### config.mk
export PLATFORM = asap7
export DESIGN_NAME = mem_arbiter
export DESIGN_NICKNAME = d
export VERILOG_FILES = /design/src/rtl/mem_arbiter.sv
export SDC_FILE = /design/constraint.sdc
export NUM_CORES = 1
export LEC_CHECK = 0
export ABC_AREA = 1
export ABC_CLOCK_PERIOD_IN_PS = 244
export BUFFER_PORTS_ARGS = -buffer_cell BUFx4_ASAP7_75t_R
export CORE_MARGIN = 0.75
export CORE_UTILIZATION = 30
export CORNER = TC
export CTS_BUF_LIST = BUFx16f_ASAP7_75t_R
export DETAILED_ROUTE_END_ITERATION = 12
export PLACE_DENSITY = 0.56
export RECOVER_POWER = 25
export SKIP_CTS_REPAIR_TIMING = 1
export SYNTH_ARGS = -nofsm -noshare
export SYNTH_HDL_FRONTEND = slang
export SYNTH_SLANG_ARGS = --single-unit
### constraint.sdc
# times in ps, capacitances in fF
create_clock -name clk -period 244 [get_ports clk]
set_input_delay 61 -clock clk [delete_from_list [all_inputs] [get_ports clk]]
set_output_delay 61 -clock clk [all_outputs]
set_load 2 [all_outputs]
### src/rtl/mem_arbiter.sv
// Two-port arbiter sharing one single-ported memory between instruction fetch and load/store.
// Data wins ties; a saturating starvation counter forces a fetch grant after STARVE data grants.
module mem_arbiter #(
    parameter int unsigned n      = 32,
    parameter int unsigned STARVE = 4
) (
    input  logic         clk,
    input  logic         reset,
    input  logic         i_req,
    input  logic [n-1:0] i_addr,
    output logic         i_ack,
    output logic [n-1:0] i_rdata,
    input  logic         d_req,
    input  logic         d_we,
    input  logic [n-1:0] d_addr,
    input  logic [n-1:0] d_wdata,
    output logic         d_ack,
    output logic [n-1:0] d_rdata,
    output logic         mem_req,
    output logic         mem_we,
    output logic [n-1:0] mem_addr,
    output logic [n-1:0] mem_wdata,
    input  logic         mem_ready,
    input  logic [n-1:0] mem_rdata,
    output logic         stall
);
    typedef enum logic [1:0] {StIdle, StGrantI, StGrantD} state_e;

    localparam logic [3:0] StarveMax = 4'(STARVE);

    state_e       state_q, state_d;
    logic [3:0]   starve_q, starve_d;
    logic         i_ack_q, i_ack_d;
    logic         d_ack_q, d_ack_d;
    logic [n-1:0] i_rdata_q, i_rdata_d;
    logic [n-1:0] d_rdata_q, d_rdata_d;
    logic         we_q, we_d;
    logic [n-1:0] addr_q, addr_d;
    logic [n-1:0] wdata_q, wdata_d;
    logic         i_live, d_live;

    // A requester is ignored in its own ack cycle so a request dropped on ack is never re-granted.
    assign i_live = i_req & ~i_ack_q;
    assign d_live = d_req & ~d_ack_q;

    always_comb begin
        state_d   = state_q;
        starve_d  = starve_q;
        i_ack_d   = 1'b0;
        d_ack_d   = 1'b0;
        i_rdata_d = i_rdata_q;
        d_rdata_d = d_rdata_q;
        we_d      = we_q;
        addr_d    = addr_q;
        wdata_d   = wdata_q;
        unique case (state_q)
            StIdle: begin
                if (d_live && !(i_live && starve_q == StarveMax)) begin
                    state_d = StGrantD;
                    we_d    = d_we;
                    addr_d  = d_addr;
                    wdata_d = d_wdata;
                    if (i_req && starve_q != StarveMax) begin
                        starve_d = starve_q + 4'd1;
                    end
                end else if (i_live) begin
                    state_d  = StGrantI;
                    we_d     = 1'b0;
                    addr_d   = i_addr;
                    starve_d = 4'd0;
                end
            end
            StGrantI: begin
                if (mem_ready) begin
                    state_d   = StIdle;
                    i_ack_d   = 1'b1;
                    i_rdata_d = mem_rdata;
                end
            end
            StGrantD: begin
                if (mem_ready) begin
                    state_d = StIdle;
                    d_ack_d = 1'b1;
                    if (!we_q) begin
                        d_rdata_d = mem_rdata;
                    end
                end
            end
            default: state_d = StIdle;
        endcase
    end

    always_ff @(posedge clk or negedge reset) begin
        if (!reset) begin
            state_q   <= StIdle;
            starve_q  <= 4'd0;
            i_ack_q   <= 1'b0;
            d_ack_q   <= 1'b0;
            i_rdata_q <= '0;
            d_rdata_q <= '0;
            we_q      <= 1'b0;
            addr_q    <= '0;
            wdata_q   <= '0;
        end else begin
            state_q   <= state_d;
            starve_q  <= starve_d;
            i_ack_q   <= i_ack_d;
            d_ack_q   <= d_ack_d;
            i_rdata_q <= i_rdata_d;
            d_rdata_q <= d_rdata_d;
            we_q      <= we_d;
            addr_q    <= addr_d;
            wdata_q   <= wdata_d;
        end
    end

    // Decoded from the async-reset state register, so it drops as soon as reset asserts.
    assign mem_req   = (state_q != StIdle);
    assign mem_we    = we_q;
    assign mem_addr  = addr_q;
    assign mem_wdata = wdata_q;
    assign i_ack     = i_ack_q;
    assign d_ack     = d_ack_q;
    assign i_rdata   = i_rdata_q;
    assign d_rdata   = d_rdata_q;
    assign stall     = i_req & ~i_ack_q;

endmodule

Word-level counts from Yosys, hierarchy flattened. Index checks and enable logic that the tools add are counted. Widths: inputs -> output; s select.

Output and inout port bits: 133. Bits in registers: 137. Word-level logic and storage cells: 50. Memories kept: 0. Bits in writable memories: 0. Latch bits: 0. Bits in read-only memories: 0.

Reduce and logical (&&, ||, !) cells: 14. Div/mod/pow operators: 0. $mul: 0. Order comparisons: 0. Add/subtract/negate cells: 1. Bitwise gates (word level): 5. Multiplexer cells: 14. Equality and inequality tests: 7. Shift operators: 0.

Operator list (count): $mux 32 (2); $mux 4 (3); $reduce_and 2->1 (4); $mux 2 (3); $reduce_and 3->1 (2); $mux 1 (5); $add 4x1->4 const B (1); $eq 4x3->1 const B (1); $ne 2x1->1 const B (2); $ne 4x3->1 const B (1); $pmux 2 s2 (1); $reduce_bool 2->1 (2); $logic_and 1x1->1 (3); $ne 3x3->1 const B (1); $not 1->1 (3); $and 1x1->1 (2); $eq 2x1->1 const B (1); $eq 2x2->1 const B (1); $logic_not 2->1 (1); $reduce_or 2->1 (1); $logic_not 1->1 (1).

Depth between registers and ports, before layout. Gate-level depths: netlist of run 1.

Word-level depth: 7. Depth in mapped cells: 9. Gate-level depth less buffers: 6.

Worst setup path after synthesis of run 1. No wires, ideal clock.

Path kind: register to register. Start point: register starve_q[0]. End point: register starve_q[3]. Path buffers: 3. Cell stages (with the launch flop): 9. Slack: 4.0 ps. Clock period less this slack: 240.0 ps. Data required time: 216.5 ps. Data arrival time: 212.5 ps. Library setup time: 27.5 ps. Cells stage by stage: DFFASRHQNx1 NAND2x1 NOR2x1 AOI21x1 BUFx6f BUFx12f BUFx12f OAI21x1 OAI21x1.

Cells in the longest elaborated chain, start to end: 6.

Ends and longest elaborated chain: start: declaration (RTL line 32) `logic [3:0] starve_q, starve_d;`; start signal: assignment (RTL line 106) `starve_q <= starve_d;`; $eq 4x3->1 (RTL line 58) `if (d_live && !(i_live && starve_q == StarveMax)) begin`; $logic_and 1x1->1 (RTL line 58); $logic_not 1->1 (RTL line 58); $logic_and 1x1->1 (RTL line 58); $ne 2x1->1 (no source line) / $reduce_bool 2->1 (equally long branches); $reduce_and 3->1 (no source line).

Several ways; a longest one is shown, not always the timed one. The select of a mux whose other input is x is not followed. A chain may end at the register's enable or synchronous reset.

Worst setup path in the final report of run 1.
Start point: register state_q[1]. End point: register wdata_q[24], in the netlist mem_wdata[24].

Cells in the longest elaborated chain, start to end: 2.

Ends and longest elaborated chain: start: declaration (RTL line 31) `state_e state_q, state_d;`; start signal: assignment (RTL line 95) `state_q <= StIdle;`; start signal: assignment (RTL line 105) `state_q <= state_d;`; $logic_not 2->1 (RTL line 56) `unique case (state_q)`; $reduce_and 2->1 (no source line); end signal: assignment (RTL line 113) `wdata_q <= wdata_d;`; end: declaration (RTL line 39) `logic [n-1:0] wdata_q, wdata_d;`.

Every way passes these cells.

==> results_dict.tcl, run 1 <==
set metrics [dict create \
    place_area_um2 141 \
    numCtsBuffers 17 \
    drtPass1Iterations 4 \
    ioPinCount 267 \
    n_antenna_cell 0 \
    globalplace.congestion 0.550 \
    ctsHtreeMaxLevel 4 \
    m4WireLength_um 360 \
    route.detailed.drc 0 \
    syn_area_um2 104 \
    peakVddDrop_v 0.00983 \
    setup_slack_ps -29.2 \
    r2r-end "mem_wdata[24]$_DFFE_PN0P_" \
    top_layer "M5" \
    startpoint "state_q[1]$_DFFE_PN0P_" \
    yosys_register_bits 137 \
    synth_cell_type_count 24 \
    synthFlopType "DFFASRHQNx1" \
    hpwl_um 1930 \
    core_area_um2 341 \
    post-synth-top-area-cell "DFFASRHQNx1" \
    setup_viol 55 \
    async_flop_share 1.00 \
    post-place-ws_ps -6.87 \
    reg2regPathDepth 7 \
    hold_class "in -> async" \
    drt_iter0_drc 161 \
    power_density_nw_per_um2 28400 \
    synth-simple-area-share 0.207 \
    ant_nets 0 \
    port_buffers 266 \
    netlist_top_cells_count "138 x INVx1, 137 x DFFASRHQNx1, 105 x OAI21x1" \
    endpoint_kind "flop" \
    die-area_um2 404 \
    synth_adder_area_share 0 \
    fin_skew_ps 5.75 \
    crit_path_cell_trace "BUFx3 > NAND2x2 > BUFx6f > INVx5 > BUFx8 > NAND3x1 > NAND2x1" \
    outcome "finished with violations" \
    crit_buf_inv 4 \
    post_drt_wl_per_cell_um 2.16 \
    synth-compound-area-share 0.182 \
    syn_avg_cell_area_um2 0.143 \
    ys_seq_area_frac 0.500 \
    fp.dieH_um 20.1 \
    crit_type "reg -> reg" \
    via_per_inst 6.22 \
    netlist_instances 727 \
    root_buffer "BUFx16f" \
    crit_path_max_fanout 32 \
    yosysWarnings 1 \
    critPathArrivalTime_ps 324 \
    cpPeakStageDelay_ps 60 \
    wl_m2_um 1090 \
    rsz0062_at_grt "yes" \
    initial_core_util 0.304 \
    violations "negative setup slack" \
    wl_m3_um 1270 \
    grtUsageTotal 0.0827 \
    grt_max_degree 45 \
    synth.top_cell.area_share 0.500 \
    numClockSinks 137 \
    drv_cap 0 \
    grt.overflow.total 0 \
    slowest_stage "DFFASRHQNx1" \
    num_rows 68 \
    finalWirelength_um 2830 \
    vias 8125 \
    holdWs_ps 22.5 \
    hold_violations 0 \
    cts_tree "done" \
    clk_pin_slew_ps 11 \
    r2r_slack_ps -29 \
    drive_gt1_frac 0.324 \
    fmax_mhz 3660 \
    final-max-slew-violation-count 0 \
    relSlewSlack 0.553 \
    tightest_slew_ps 143 \
    area_growth_pct 46.9 \
    period_needed_ps 273 \
    timing.setup.tns_ps -580 \
    power.leakage_uw 0.115 \
    cts_max_path_buffers 2 \
    worstSkewPairLatency_ps 60 \
    fin_crit_sh 1.12 \
    critPathTopFamily "buffers and inverters" \
    synth_comb_area_leader "simple AND/OR/NAND/NOR gates" \
    n_fill_cell 1787 \
    yosysMostFrequentCell "INVx1" \
    grt_pass1_vias 7653 \
    critPathLaunchType "flop" \
    synth_xor_area_frac 0.00155 \
    grt_pass1_wl_um 4170 \
    num-nets-final 1295 \
    design_area_um2 152 \
    die_w_um 20.1 \
    rr_startpoint "state_q[1]$_DFFE_PN0P_" \
    crit_required_ps 294 \
    ys_top_cells_by_area "DFFASRHQNx1 50%, OAI21x1 12%, NAND2x1 6.2%" \
]
==> final cells by class <==
| cell class | count | area [µm²] | share of cell area |
|---|---|---|---|
| timing repair buffer | 330 | 36.6 | 0.240 |
| clock inverter | 12 | 0.642 | 0.00421 |
| inverter | 142 | 6.31 | 0.0414 |
| clock buffer | 17 | 5.45 | 0.0358 |
| sequential | 137 | 51.9 | 0.341 |
| multi-input combinational | 396 | 41.6 | 0.273 |
| tap | 136 | 3.97 | 0.0260 |
| tie | 137 | 5.99 | 0.0393 |
==> cell usage in the layout (no fill, tap or decap), drive strengths merged <==
cell / instances
BUF: 347
XOR2: 1
NAND2: 74
AND3: 67
DFFASRHQN: 137
AO22: 1
INV: 154
TIEHI: 137
AOI21: 4
AND2: 5
NOR2: 39
OAI22: 1
OAI21: 105
AO21: 66
OA21: 1
NAND3: 32
==> metrics by stage <==
stage | cells | util | power, µW
floorplan | 863 | - | 2640
finish | 1307 | 0.447 | 4330
detailed placement | 1254 | 0.414 | 3430
CTS | 1283 | 0.432 | 4220
global placement | 1254 | 0.414 | 3430
global route | 1307 | 0.447 | 4500
==> power breakdown <==
group / switching [µW] / total (µW) / internal (µW)
clock network: 288 / 772 / 484
logic: 1270 / 2370 / 1100
registers: 95.7 / 1190 / 1090
==> routing by layer <==
layer | vias to the layer above | GRT usage
M1 | 3002 | -
M7 | - | 0
M4 | 129 | 0.0474
M6 | 0 | 0
M2 | 4468 | 0.188
M3 | 526 | 0.150
M5 | 0 | 0.0247
==> worst max path at each step <==
stage                     cells after the start                   endpoint  slack [ps]
final                                         7  mem_wdata[24]$_DFFE_PN0P_         -29
after global routing                          7  mem_wdata[23]$_DFFE_PN0P_         -33
after CTS                                     2                    mem_req         -29
after detailed placement                      7   mem_wdata[7]$_DFFE_PN0P_          -7
after global placement                        7    mem_addr[1]$_DFFE_PN0P_          -5
after floorplan                               8    starve_q[3]$_DFFE_PN0P_           4
==> worst register-to-register path, stage by stage, from the launching register on <==
cell         delay, ps
DFFASRHQNx1         60
BUFx3               25
NAND2x2             20
BUFx6f              24
INVx5                7
BUFx8               32
NAND3x1             84
NAND2x1             13
==> state kept, by name, indices dropped and copies added, names as in the netlist, 2 cells and up <==
name,count
d_rdata,32
i_rdata,32
mem_addr,32
mem_wdata,32
starve_q,4
state_q,2
==> kinds of logic after synthesis <==
kind of cell	after synthesis
buf+inv	193
xor+xnor	1
compound gates	178
flops	137
other cells	1
simple gates	217
Power figures use the tool's default switching activity.
==> inputs of run 2 (changes only) <==
PLACE_DENSITY = 0.59   (was 0.56)
==> run 2 against run 1 <==
Effect of this change: the run still ends with negative setup slack unresolved; count of clock-buffer cells in the layout stayed put; wire length is 2.5% lower; via count is 1.0% higher; non-clock buffer count is 2 lower; sequential share of layout area is 0.30 points higher; final area is 0.86% lower; combinational power hardly changed; register-to-register slack better by 29 ps; maximum frequency is 3.9% higher; flip-flop and latch count stayed put; die area stayed put; power hardly changed; critical path type is now reg -> out; largest cell class unchanged.
==> results_dict.tcl, run 2 (synthesized netlist as in run 1, its figures left out) <==
set metrics [dict create \
    outcome "finished with violations" \
    violations "negative setup slack" \
    via_per_inst 6.28 \
    crit_required_ps 183 \
    cts_tree "done" \
    vias 8210 \
    die_w_um 20.1 \
    final-max-slew-violation-count 0 \
    critPathLaunchType "flop" \
    peakVddDrop_v 0.00892 \
    hpwl_um 1970 \
    drv_cap 0 \
    die-area_um2 404 \
    ant_nets 0 \
    internal_power_uw 2680 \
    final_cell_mix "263 x BUFx4, 140 x INVx1, 137 x DFFASRHQNx1, 137 x TIEHIx1, 105 x OAI21x1" \
    rsz0062_at_grt "yes" \
    hold_violations 0 \
    relSlewSlack 0.520 \
    finalCoreUtilization 0.443 \
    grt_pass1_vias 7649 \
    fmax_mhz 3800 \
    setup_slack_ps -18.9 \
    tightest_slew_ps 154 \
    ioPinCount 267 \
    p_switching_uw 1650 \
    globalplace.congestion 0.552 \
    port_buffers 266 \
    finalWirelength_um 2760 \
    root_buffer "BUFx16f" \
    layout_commonest_cell "BUFx4" \
    route.detailed.drc 0 \
    endpoint_kind "primary output" \
    num_rows 68 \
    cts_max_path_buffers 2 \
    grtUsageTotal 0.0816 \
    grt.overflow.total 0 \
    numCtsBuffers 17 \
    power_frac_comb 0.542 \
    core_area_um2 341 \
    numClockSinks 137 \
    drtPass1Iterations 4 \
    clk_pin_slew_ps 13 \
    worstSkewPairLatency_ps 62 \
    sw_frac_of_total 0.381 \
    fin_crit_sh 1.08 \
    grt_pass1_wl_um 4160 \
    grt_max_degree 39 \
    fp.dieH_um 20.1 \
    crit_path_max_fanout 7 \
    drive_gt1_frac 0.318 \
    area_growth_pct 45.7 \
    n_antenna_cell 0 \
    setup_viol 4 \
    n_fill_cell 1763 \
    power.share.clock 0.182 \
    crit_type "reg -> out" \
    critPathArrivalTime_ps 202 \
    num-nets-final 1293 \
    seqPwrFrac 0.275 \
    post_drt_wl_per_cell_um 2.11 \
    power.leakage_uw 0.114 \
    holdWs_ps 22.6 \
    ctsHtreeMaxLevel 4 \
    power_density_nw_per_um2 28700 \
    initial_core_util 0.304 \
    hold_class "in -> async" \
    period_needed_ps 263 \
    fin_skew_ps 7.19 \
    drt_iter0_drc 195 \
]
[run 2: cell count changes in the layout (fill, tap and decap cells not counted), moves of 3 or more]
cell / previous run / this run
NAND3x1: 26 / 31
NOR2x1: 34 / 38
INVx1: 143 / 140
NAND3x2: 6 / 1
NOR2x2: 5 / 1
[run 2: cell type report]
cell class              count  area, µm²  share of cell area
clock buffers              17       5.45              0.0361
clock inverters            14      0.860             0.00569
inverters                 142       6.30              0.0417
multi-input cells         396       40.8               0.270
flip-flops and latches    137       51.9               0.344
well taps                 136       3.97              0.0262
tie cells                 137       5.99              0.0396
repair buffers            328       35.9               0.237
[run 2: metrics by stage]
step                      instances  total power (µW)  cell area (µm²)  setup WS, ps  setup TNS, ps
final                          1307              4330              151         -18.9          -28.3
after global placement         1254              3430              141         -3.31          -51.0
after global routing           1307              4500              151         -25.3           -171
after CTS                      1285              4240              147         -41.2          -81.4
after detailed placement       1254              3440              141         -7.43           -195
after floorplan                 863              2640              110          4.05              0
[run 2: path summary, 6_finish.rpt]
kind	slack [ps]	depth (start not counted)	start	to
hold reg to reg	65	3	mem_wdata[17]$_DFFE_PN0P_	mem_wdata[17]$_DFFE_PN0P_
hold / removal	23	1	reset	mem_addr[15]$_DFFE_PN0P_
setup reg to reg	-0.6	7	d_ack$_DFF_PN0_	mem_wdata[27]$_DFFE_PN0P_
min in group clk	29	3	d_addr[26]	mem_addr[26]$_DFFE_PN0P_
max in group asynchronous	94	2	reset	mem_wdata[16]$_DFFE_PN0P_
setup / recovery	-19	3	state_q[0]$_DFFE_PN0P_	mem_req
[run 2: power groups by stage]
stage | Sequential (µW) | Combinational [µW] | Clock, µW
final | 1190 | 2350 | 790
after global routing | 1210 | 2470 | 823
after CTS | 1200 | 2240 | 800
after detailed placement | 1210 | 2240 | 0
after global placement | 1200 | 2230 | 0
after floorplan | 1190 | 1450 | 0
[run 2: routing by layer]
layer | part of all wire | routed length, µm | track usage | up-vias
M1 | - | - | - | 3003
M2 | 0.38 | 1050 | 0.187 | 4462
M3 | 0.45 | 1240 | 0.149 | 613
M4 | 0.13 | 366 | 0.0432 | 132
M5 | 0.036 | 100 | 0.0241 | 0
M6 | 0 | 0 | 0 | 0
M7 | 0 | 0 | 0 | -
[run 2: critical path, stage by stage (launching register included)]
cell and delay (ps):
DFFASRHQNx1 72, NAND2x2 23, BUFx6f 24, BUFx6f 18
==> inputs of run 3 (changes only) <==
REMOVE_ABC_BUFFERS = 1   (was unset)
==> run 3 against run 2 <==
Effect of this change: the run still ends with negative setup slack unresolved; first-iteration DRC count fell by 12%; sequential share of layout area fell by 0.29 points; flip-flop and latch count did not move; power rose by 1.0%; via count fell by 1.3%; global-route usage rose by 0.15 points; critical endpoint unchanged.
==> results_dict.tcl, run 3 (synthesized netlist as in run 1, its figures left out) <==
set metrics [dict create \
    core_area_um2 341 \
    hpwl_um 2010 \
    ant_nets 0 \
    fp.dieH_um 20.1 \
    critPathArrivalTime_ps 194 \
    timing.setup.tns_ps -135 \
    r2r-end "mem_addr[1]$_DFFE_PN0P_" \
    vias 8101 \
    power.share.clock 0.186 \
    internal_power_uw 2690 \
    initial_core_util 0.304 \
    tightest_slew_ps 126 \
    sw_frac_of_total 0.384 \
    peakVddDrop_v 0.00845 \
    rsz0062_at_grt "yes" \
    power_frac_comb 0.542 \
    globalplace.congestion 0.546 \
    grtUsageTotal 0.0831 \
    num-nets-final 1303 \
    drv_cap 0 \
    endpoint_kind "primary output" \
    period_needed_ps 255 \
    grt_pass1_wl_um 4220 \
    numCtsBuffers 17 \
    fin_skew_ps 6.76 \
    cts_tree "done" \
    rr_startpoint "state_q[0]$_DFFE_PN0P_" \
    post_drt_wl_per_cell_um 2.08 \
    setup_slack_ps -10.7 \
    power_density_nw_per_um2 28700 \
    grt_pass1_vias 7718 \
    numClockSinks 137 \
    root_buffer "BUFx16f" \
    finalWirelength_um 2740 \
    critPathLaunchType "flop" \
    relSlewSlack 0.606 \
    n_fill_cell 1777 \
    clk_pin_slew_ps 12 \
    crit_path_max_fanout 3 \
    drive_gt1_frac 0.332 \
    setup_viol 32 \
    die-area_um2 404 \
    grt_max_degree 35 \
    crit_path_frequent_cell "BUFx6f" \
    drt_iter0_drc 171 \
    die_w_um 20.1 \
    crit_required_ps 183 \
    ctsHtreeMaxLevel 4 \
    port_buffers 266 \
    finalCoreUtilization 0.447 \
    cpPeakStageDelay_ps 68 \
    p_switching_uw 1680 \
    drtPass1Iterations 4 \
    ioPinCount 267 \
    cts_max_path_buffers 2 \
    power.leakage_uw 0.116 \
    holdWs_ps 12.6 \
    r2r_slack_ps -8 \
    n_antenna_cell 0 \
    slowest_stage "DFFASRHQNx1" \
    grt.overflow.total 0 \
    fmax_mhz 3930 \
    area_growth_pct 46.9 \
    hold_violations 0 \
    crit_path_cell_trace "NAND2x2 > BUFx6f > BUFx6f" \
    totalPowerFinal_uw 4380 \
    crit_type "reg -> out" \
    post-place-ws_ps -13.8 \
    route.detailed.drc 0 \
    final_cell_mix "262 x BUFx4, 138 x INVx1, 137 x DFFASRHQNx1, 137 x TIEHIx1, 105 x OAI21x1" \
    num_rows 68 \
    violations "negative setup slack" \
    layout_commonest_cell "BUFx4" \
    via_per_inst 6.15 \
    fin_crit_sh 1.04 \
    hold_class "in -> async" \
    seqPwrFrac 0.272 \
    outcome "finished with violations" \
    worstSkewPairLatency_ps 61 \
    reg2regPathDepth 7 \
    final-max-slew-violation-count 0 \
]
## run 3: cell types whose count changed in the layout (fill, tap and decap cells not counted), sizes merged
cell / previous run / this run
BUF: 345 / 355
INV: 156 / 157
## run 3: worst max-delay path by stage
stage | depth (start not counted) | endpoint | start | slack [ps]
floorplan | 5 | starve_q[3]$_DFFE_PN0P_ | starve_q[0]$_DFFE_PN0P_ | -279
global placement | 7 | mem_wdata[23]$_DFFE_PN0P_ | i_req | -14
detailed placement | 7 | mem_wdata[28]$_DFFE_PN0P_ | i_req | -14
CTS | 3 | mem_req | state_q[0]$_DFFE_PN0P_ | -42
global route | 3 | mem_req | state_q[0]$_DFFE_PN0P_ | -19
finish | 3 | mem_req | state_q[0]$_DFFE_PN0P_ | -11
## run 3: critical path, delay by kind of cell (launching register included)
kind / cells / cell delay, ps
simple gates: 1 / 25
flops: 1 / 68
buf+inv: 2 / 38
## run 3: routing by layer
layer | track usage | wire length (µm)
M5 | 0.0243 | 90
M2 | 0.191 | 1080
M4 | 0.0513 | 385
M3 | 0.146 | 1180
M7 | 0 | 0
M6 | 0 | 0
## run 3: cell type report
class	instances	area, µm²	area share
clock inverter	15	1.08	0.00708
timing repair buffer	338	36.1	0.237
multi-input combinational	396	41.6	0.273
tie	137	5.99	0.0393
clock buffer	17	5.45	0.0358
sequential	137	51.9	0.341
inverter	142	6.33	0.0415
tap	136	3.97	0.0260
## run 3: power groups by stage
stage | Clock [µW] | Combinational [µW] | Sequential (µW)
after floorplan | 0 | 1340 | 1210
after global placement | 0 | 2250 | 1200
after detailed placement | 0 | 2250 | 1200
after CTS | 825 | 2260 | 1190
after global routing | 848 | 2500 | 1200
final | 816 | 2370 | 1190
## run 3: metrics by stage
step / area (µm²) / instances
2_1_floorplan: 105 / 812
3_3_place_gp: 142 / 1264
3_5_place_dp: 142 / 1264
4_1_cts: 148 / 1296
5_1_grt: 152 / 1318
6_report: 152 / 1318
